$ cat src/rtl/t05_cb_controller_pkg.sv
// ----------------------------------------------------------------------------
// t05_cb_controller_pkg
// Shared types for the codebook pass: the codebook-synthesis state type, the
// memory-side controller state type, word counts for the two record types
// moved over the memory port, and a small address helper.
// ----------------------------------------------------------------------------
package t05_cb_controller_pkg;

  // States of the codebook synthesis engine that consumes h_element.
  typedef enum logic [2:0] {
    CB_INIT,
    CB_LEFT,
    CB_RIGHT,
    CB_SEND,
    CB_BACKTRACK,
    CB_FINISH
  } state_cb;

  // States of the memory-side controller feeding the synthesis engine.
  typedef enum logic [2:0] {
    IDLE,
    FETCH,
    PRESENT,
    WRITE,
    ACK,
    DONE
  } cb_ctrl_state_t;

  // One htree element is 71 bits, spread over three 32-bit words.
  localparam int ELEM_WORDS = 3;
  // One codebook entry is a 128-bit path, stored as four 32-bit words.
  localparam int PATH_WORDS = 4;

  // Word offset of htree element idx: 3*idx built as (idx<<1)+idx so no
  // multiplier is inferred.
  function automatic logic [31:0] elem_offset(input logic [6:0] idx);
    logic [31:0] wide;
    wide = {25'd0, idx};
    return (wide << 1) + wide;
  endfunction

endpackage

$ cat src/rtl/t05_cb_controller.sv
// ----------------------------------------------------------------------------
// t05_cb_controller
// Drives the memory port for the codebook pass. Fetches htree elements (three
// reads each) and presents them to codebook synthesis on h_element, then
// stores each leaf path the synthesis reports (four writes per entry) and
// acknowledges it with a one-cycle write_finish pulse.
//
// Ports
//   clk, rst        clock; asynchronous active-high reset
//   start           pulse, begins a pass from htree root max_index
//   max_index       htree root index
//   cb_index        htree index currently requested by synthesis
//   char_found      synthesis has a leaf (char_index, char_path) to store
//   char_index      leaf character
//   char_path       leaf path with leading control 1
//   cb_finished     synthesis has reached its final state
//   h_element       registered htree element fed to synthesis
//   write_finish    one-cycle pulse: codebook entry stored
//   mem_addr        word address
//   mem_rd, mem_wr  request strobes (never both high)
//   mem_wdata       write data
//   mem_rdata       read data, valid in the completing cycle
//   mem_busy        stall; transfer completes when strobe=1 and mem_busy=0
//   busy            high in every state except IDLE and DONE
//   done            high in DONE
// ----------------------------------------------------------------------------
module t05_cb_controller
  import t05_cb_controller_pkg::*;
#(
  parameter logic [31:0] HT_BASE = 32'h0000_0000,
  parameter logic [31:0] CB_BASE = 32'h0000_0400
) (
  input  logic         clk,
  input  logic         rst,
  input  logic         start,
  input  logic [6:0]   max_index,
  input  logic [6:0]   cb_index,
  input  logic         char_found,
  input  logic [7:0]   char_index,
  input  logic [127:0] char_path,
  input  logic         cb_finished,
  output logic [70:0]  h_element,
  output logic         write_finish,
  output logic [31:0]  mem_addr,
  output logic         mem_rd,
  output logic         mem_wr,
  output logic [31:0]  mem_wdata,
  input  logic [31:0]  mem_rdata,
  input  logic         mem_busy,
  output logic         busy,
  output logic         done
);

  localparam logic [1:0] ELEM_LAST = 2'(ELEM_WORDS - 1);
  localparam logic [1:0] PATH_LAST = 2'(PATH_WORDS - 1);

  cb_ctrl_state_t state_reg, state_next;
  logic [6:0]     idx_reg, idx_next;
  logic [1:0]     wc_reg, wc_next;
  logic [7:0]     char_reg, char_next;
  logic [127:0]   path_reg, path_next;
  // First two element words are staged here so h_element changes only once,
  // when the whole element is in.
  logic [31:0]    word0_reg, word0_next;
  logic [31:0]    word1_reg, word1_next;
  logic [70:0]    elem_reg, elem_next;

  always_ff @(posedge clk or posedge rst) begin
    if (rst) begin
      state_reg <= IDLE;
      idx_reg   <= '0;
      wc_reg    <= '0;
      char_reg  <= '0;
      path_reg  <= '0;
      word0_reg <= '0;
      word1_reg <= '0;
      elem_reg  <= '0;
    end else begin
      state_reg <= state_next;
      idx_reg   <= idx_next;
      wc_reg    <= wc_next;
      char_reg  <= char_next;
      path_reg  <= path_next;
      word0_reg <= word0_next;
      word1_reg <= word1_next;
      elem_reg  <= elem_next;
    end
  end

  // Strobes, address and write data depend only on registered state, so they
  // stay put for as long as mem_busy stalls the transfer.
  always_comb begin
    state_next   = state_reg;
    idx_next     = idx_reg;
    wc_next      = wc_reg;
    char_next    = char_reg;
    path_next    = path_reg;
    word0_next   = word0_reg;
    word1_next   = word1_reg;
    elem_next    = elem_reg;
    mem_rd       = 1'b0;
    mem_wr       = 1'b0;
    mem_addr     = '0;
    mem_wdata    = '0;
    write_finish = 1'b0;

    case (state_reg)
      IDLE, DONE: begin
        if (start) begin
          idx_next   = max_index;
          wc_next    = '0;
          state_next = FETCH;
        end
      end

      FETCH: begin
        mem_rd   = 1'b1;
        mem_addr = HT_BASE + elem_offset(idx_reg) + {30'd0, wc_reg};
        if (!mem_busy) begin
          if (wc_reg == ELEM_LAST) begin
            // Only the low 7 bits of the last word belong to the element.
            elem_next  = {mem_rdata[6:0], word1_reg, word0_reg};
            wc_next    = '0;
            state_next = PRESENT;
          end else begin
            if (wc_reg == 2'd0) begin
              word0_next = mem_rdata;
            end else begin
              word1_next = mem_rdata;
            end
            wc_next = wc_reg + 2'd1;
          end
        end
      end

      PRESENT: begin
        if (cb_finished) begin
          state_next = DONE;
        end else if (char_found) begin
          char_next  = char_index;
          path_next  = char_path;
          wc_next    = '0;
          state_next = WRITE;
        end else if (cb_index != idx_reg) begin
          idx_next   = cb_index;
          wc_next    = '0;
          state_next = FETCH;
        end
      end

      WRITE: begin
        mem_wr    = 1'b1;
        mem_addr  = CB_BASE + {22'd0, char_reg, 2'b00} + {30'd0, wc_reg};
        mem_wdata = path_reg[{wc_reg, 5'd0} +: 32];
        if (!mem_busy) begin
          if (wc_reg == PATH_LAST) begin
            wc_next    = '0;
            state_next = ACK;
          end else begin
            wc_next = wc_reg + 2'd1;
          end
        end
      end

      ACK: begin
        write_finish = 1'b1;
        state_next   = PRESENT;
      end

      default: begin
        state_next = IDLE;
      end
    endcase
  end

  assign h_element = elem_reg;
  assign busy      = (state_reg != IDLE) && (state_reg != DONE);
  assign done      = (state_reg == DONE);

endmodule

$ cat config.mk
export PLATFORM = asap7
export DESIGN_NAME = t05_cb_controller
export DESIGN_NICKNAME = d
export VERILOG_FILES = /design/src/rtl/t05_cb_controller_pkg.sv /design/src/rtl/t05_cb_controller.sv
export SDC_FILE = /design/constraint.sdc
export NUM_CORES = 1
export LEC_CHECK = 0
export ABC_AREA = 0
export BUFFER_PORTS_ARGS = -buffer_cell BUFx2_ASAP7_75t_R
export CAP_MARGIN = 0
export CORE_MARGIN = 1
export CORE_UTILIZATION = 34
export CORNER = TC
export CTS_CLUSTER_DIAMETER = 20
export DETAILED_ROUTE_END_ITERATION = 16
export GPL_TIMING_DRIVEN = 1
export PLACE_DENSITY = 0.57
export SYNTH_ARGS = -nofsm -noshare
export SYNTH_HDL_FRONTEND = slang
export SYNTH_SLANG_ARGS = --single-unit
$ cat constraint.sdc
# times in ps, capacitances in fF
create_clock -name clk -period 2740 [get_ports clk]
set_clock_uncertainty 15 [all_clocks]
set_input_delay 548 -clock clk [delete_from_list [all_inputs] [get_ports clk]]
set_output_delay 548 -clock clk [all_outputs]
set_load 0.5 [all_outputs]
==> flow_metrics.tcl, run 1 <==
set metrics [dict create \
    status "complete, but fails checks" \
    violations "slew limit" \
    p_int_mw 0.402 \
    drtAntennaViolNets 0 \
    critical_path.top_delay_family "adder cells" \
    final_cell_area_um2 248 \
    avgRoutedWirePerCell_um 2.35 \
    worst_pin_slew_ps 331 \
    fin_crit_sh 0.402 \
    cts_setup_buffers 0 \
    path_class "reg2out" \
    routed_wl_mm 5.00 \
    crit-reg2reg-capture "path_reg[20]" \
    via_per_inst 6.68 \
    core_um2 606 \
    cp_max_fo 10 \
    syn_area_um2 208 \
    largest_register_ffs 128 \
    placementRows 91 \
    maxCapViolCount 0 \
    peakVddDrop_v 0.000600 \
    p_sw_mw 0.200 \
    synth_cells 1408 \
    clk_pin_slew_ps 18 \
    ctsHoldBuffers 0 \
    seq_power_share 0.405 \
    clock_latency_ps 92 \
    postSynthAreaPerCell_um2 0.147 \
    max_freq_mhz 908 \
    maxSlewHeadroom -0.0331 \
    cpMaxStageDelayCell "DFFASRHQNx1" \
    max_stage_delay_ps 99 \
    io_pins 328 \
    crit_chain "FAx1, NAND2x1, INVx1, FAx1, AND2x2, OA211x2, AO21x1, XNOR2x2, OAI22x1, BUFx2" \
    drt-initial-drc-count 295 \
    fp.dieW_um 26.7 \
    ys_warn_count 1 \
    vias 14200 \
    grt_pass1_vias 13000 \
    place_ws_ps 1737 \
    min_period_ps 1102 \
    comb_power_share 0.434 \
    cts_buffers 18 \
    rsz0062_at_grt "no" \
    ff2ff_path_depth 6 \
    gp_congestion 0.558 \
    start_util 0.342 \
    cp_num_buf_inv 2 \
    htreeDepth 1 \
    finalNonFillerCells 2127 \
    num_antenna_cells 0 \
    synth.area.top_cells "DFFASRHQNx1 52%, OA21x2 16%, NAND2x1 14%" \
    switching_share 0.333 \
    cp.arrival_ps 539 \
    cpMostUsedCell "FAx1" \
    cts_tree "done" \
    dpl-instance-area_um2 240 \
    drc 0 \
    cts_buffer_depth 3 \
    mostFrequentLayoutCell "NAND2x1" \
    grt_max_degree 114 \
    layout_common_cells "335 x NAND2x1, 317 x OA21x2, 307 x BUFx2" \
    hold_ws_ps 50.4 \
    ff2ff_setup_slack_ps 2065 \
    clockRootBuffer "BUFx8" \
    yosysTopAreaCell "DFFASRHQNx1" \
    power_density_mw_per_mm2 2430 \
    p_leak_nw 172 \
    cp_num_cells 10 \
    cp-start-kind "flip-flop" \
    dr.pass1.iters 4 \
    ys_seq_area_frac 0.517 \
    die-area_um2 713 \
    finalSetupTns_ps 0 \
    required_ps 2177 \
    synth_top_area_frac 0.517 \
    post-dp-hpwl_mm 3.55 \
    worst_setup_path_end_kind "primary output" \
    synthArstFlopShare 1.00 \
    synth_cell_type_count 37 \
    port_buffers 306 \
    pwr-share-clk 0.161 \
    hold_violations 0 \
    synth_ff_type "DFFASRHQNx1" \
    grt.total_usage 0.0830 \
    drive_gt1_frac 0.398 \
    min_path_type "reg2reg" \
    ys_ff_latch 283 \
    grt_pass1_wl_mm 7.48 \
    die_h_um 26.7 \
    area_delta_synth_final_pct 19.4 \
    rr_startpoint "state_reg[1]" \
    grt_overflow 0 \
    finalNetCount 2123 \
    setup_violations 0 \
    cts_resized 0 \
    setup_slack_ps 1638 \
    holdPathStages 2 \
    cp-startpoint "idx_reg[1]" \
    worstSetupEndpoint "mem_addr[5]" \
    maxSlewViolCount 20 \
    dpl.cell_count 2095 \
    clock_sink_count 283 \
]
[logic make-up (layout without fill, tap and decap cells)]
logic type,count (synthesis),in the layout,synth area share
XOR/XNOR,16,16,0.0124
flip-flops,283,283,0.517
AND/OR/NAND/NOR,401,401,0.171
adder cells (fa/ha/maj),2,2,0.00197
AO/OA/AOI/OAI,430,430,0.217
buffers and inverters,274,509,0.0807
other,2,304,0.000422
[Yosys cell counts (5+ instances only)]
master / count
AND3x1: 13
NOR2x1: 7
OR3x1: 17
OA21x2: 317
BUFx3: 15
OR4x1: 5
XNOR2x2: 12
BUFx6f: 10
DFFASRHQNx1: 283
INVx1: 155
BUFx2: 88
AND4x1: 5
NAND2x1: 335
OA211x2: 68
AND2x2: 7
AO21x1: 25
OR2x2: 8
[worst min path at each step]
stage | end | from
2_1_floorplan | char_reg[1] | char_reg[1]
3_3_place_gp | path_reg[102] | path_reg[102]
3_5_place_dp | path_reg[56] | path_reg[56]
4_1_cts | h_element[45] | word1_reg[13]
5_1_grt | h_element[31] | word0_reg[31]
6_report | h_element[44] | word1_reg[12]
[worst min-delay path, stage by stage, from the launching register on]
cell	delay, ps
DFFASRHQNx1	61
NAND2x1	11
OA21x2	16
[power groups by stage]
stage	clock network [mW]	registers [mW]	logic [mW]
finish	0.0969	0.244	0.261
global route	0.102	0.247	0.275
CTS	0.0991	0.244	0.263
detailed placement	0	0.247	0.262
global placement	0	0.247	0.260
floorplan	0	0.240	0.220
[through the flow]
| step | power (mW) | util |
|---|---|---|
| floorplan | 0.461 | - |
| global placement | 0.507 | 0.396 |
| detailed placement | 0.509 | 0.396 |
| CTS | 0.607 | 0.409 |
| global route | 0.625 | 0.409 |
| finish | 0.602 | 0.409 |
[area by class of cell]
cell class,instances,area (um^2)
Tap cell,182,5.31
Sequential cell,283,107
Multi-Input combinational cell,849,83.4
Tie cell,304,13.3
Inverter,157,6.98
Timing Repair Buffer,320,23.8
Fill cell,3048,359
Clock inverter,8,1.15
Clock buffer,24,6.49
[layer usage]
metal	global-route usage	wire length, um
M2	0.187	1860
M3	0.170	2430
M4	0.0303	493
M5	0.0195	214
M6	0	0
M7	0	0
(Power assumes the default switching activity.)
==> run 2: changes to the inputs <==
- clock period: 2740 -> 1110 ps (I/O delays scaled with it)
==> flow_metrics.tcl, run 2 (synthesis gave the netlist of run 1 again) <==
set metrics [dict create \
    cp_num_buf_inv 2 \
    drive_gt1_frac 0.398 \
    worst_pin_slew_ps 266 \
    dpl-instance-area_um2 240 \
    crit-reg2reg-capture "h_element[63]" \
    drt-initial-drc-count 497 \
    routed_wl_mm 4.96 \
    start_util 0.342 \
    worstHoldStart "word0_reg[28]" \
    layout_common_cells "335 x NAND2x1, 317 x OA21x2, 308 x BUFx2" \
    hold_ws_ps 52.3 \
    clockRootBuffer "BUFx8" \
    post-dp-hpwl_mm 3.49 \
    p_leak_nw 174 \
    finalSetupTns_ps 0 \
    cp-start-kind "flip-flop" \
    cts_setup_buffers 0 \
    required_ps 873 \
    maxSlewViolCount 0 \
    power_density_mw_per_mm2 5970 \
    path_class "reg2out" \
    max_freq_mhz 1300 \
    core_um2 606 \
    clock_sink_count 283 \
    cp.arrival_ps 535 \
    cp_max_fo 10 \
    worst_setup_path_end_kind "primary output" \
    max_stage_delay_ps 96 \
    cpMostUsedCell "FAx1" \
    whs_endpoint "h_element[28]" \
    vias 14400 \
    dpl.cell_count 2093 \
    area_delta_synth_final_pct 19.7 \
    drc 0 \
    finalNonFillerCells 2126 \
    cts_buffer_depth 3 \
    peakVddDrop_v 0.00146 \
    final_cell_area_um2 248 \
    avgRoutedWirePerCell_um 2.33 \
    rsz0062_at_grt "no" \
    min_path_type "reg2reg" \
    grt_pass1_vias 13100 \
    setup_violations 0 \
    finalNetCount 2123 \
    holdPathStages 2 \
    via_per_inst 6.77 \
    cts_buffers 18 \
    dr.pass1.iters 3 \
    mostFrequentLayoutCell "NAND2x1" \
    die-area_um2 713 \
    drtAntennaViolNets 0 \
    grt_overflow 0 \
    rr_startpoint "state_reg[1]" \
    min_period_ps 772 \
    clock_latency_ps 90 \
    crit_chain "FAx1, NAND2x1, INVx1, FAx1, AND2x2, OA211x2, AO21x1, XNOR2x2, OAI22x1, BUFx2" \
    io_pins 328 \
    maxCapViolCount 0 \
    grt.total_usage 0.0819 \
    grt_max_degree 136 \
    cts_resized 0 \
    ff2ff_setup_slack_ps 552 \
    power.total_mw 1.48 \
    die_h_um 26.7 \
    port_buffers 306 \
    largest_register_ffs 128 \
    fin_crit_sh 0.695 \
    htreeDepth 1 \
    critical_path.top_delay_family "adder cells" \
    gp_congestion 0.577 \
    hold_violations 0 \
    setup_slack_ps 338 \
    ff2ff_path_depth 8 \
    grt_pass1_wl_mm 7.41 \
    finish.utilization 0.410 \
    cts_tree "done" \
    place_ws_ps 434 \
    cpMaxStageDelayCell "DFFASRHQNx1" \
    placementRows 91 \
    fp.dieW_um 26.7 \
    status "finished clean" \
    maxSlewHeadroom 0.169 \
    clk_pin_slew_ps 17 \
    ctsHoldBuffers 0 \
    num_antenna_cells 0 \
]
[run 2: changes by cell type in the layout (fill, tap and decap cells not counted), sizes merged]
cell and change:
CKINVDC -1
[run 2: metal layers]
metal | up-vias | wire [um] | global-route usage
M7 | - | 0 | 0
M6 | 0 | 0 | 0
M5 | 0 | 220 | 0.0210
M4 | 207 | 541 | 0.0367
M3 | 792 | 2360 | 0.163
M2 | 8119 | 1840 | 0.182
M1 | 5266 | - | -
[run 2: where the power goes]
group / internal [mW] / switching (mW)
logic: 0.371 / 0.272
clock network: 0.123 / 0.112
registers: 0.494 / 0.108
total: 0.988 / 0.493
[run 2: worst max path at each step]
| stage | cells past startpoint | slack [ps] | start | end |
|---|---|---|---|---|
| after detailed placement | 10 | 434 | idx_reg[1] | mem_addr[5] |
| final | 10 | 338 | idx_reg[1] | mem_addr[5] |
| after global routing | 10 | 314 | idx_reg[1] | mem_addr[5] |
| after floorplan | 1 | 90 | rst | char_reg[0] |
| after CTS | 10 | 337 | idx_reg[1] | mem_addr[5] |
| after global placement | 10 | 444 | idx_reg[1] | mem_addr[5] |
[run 2: worst register-to-register path, delay by kind of cell, from the launching register on]
kind / cells / stage delay (ps)
AOI/OAI and AO/OA: 1 / 27
and+or+nand+nor: 3 / 191
DFF: 1 / 100
buffers and inverters: 4 / 204
[run 2: cell type report]
class,instances,area (um^2)
inverters,157,6.98
tie cells,304,13.3
clock buffers,24,6.39
flip-flops and latches,283,107
well taps,182,5.31
clock inverters,7,0.831
multi-input cells,849,83.4
repair buffers,320,24.8
fillers,3021,358
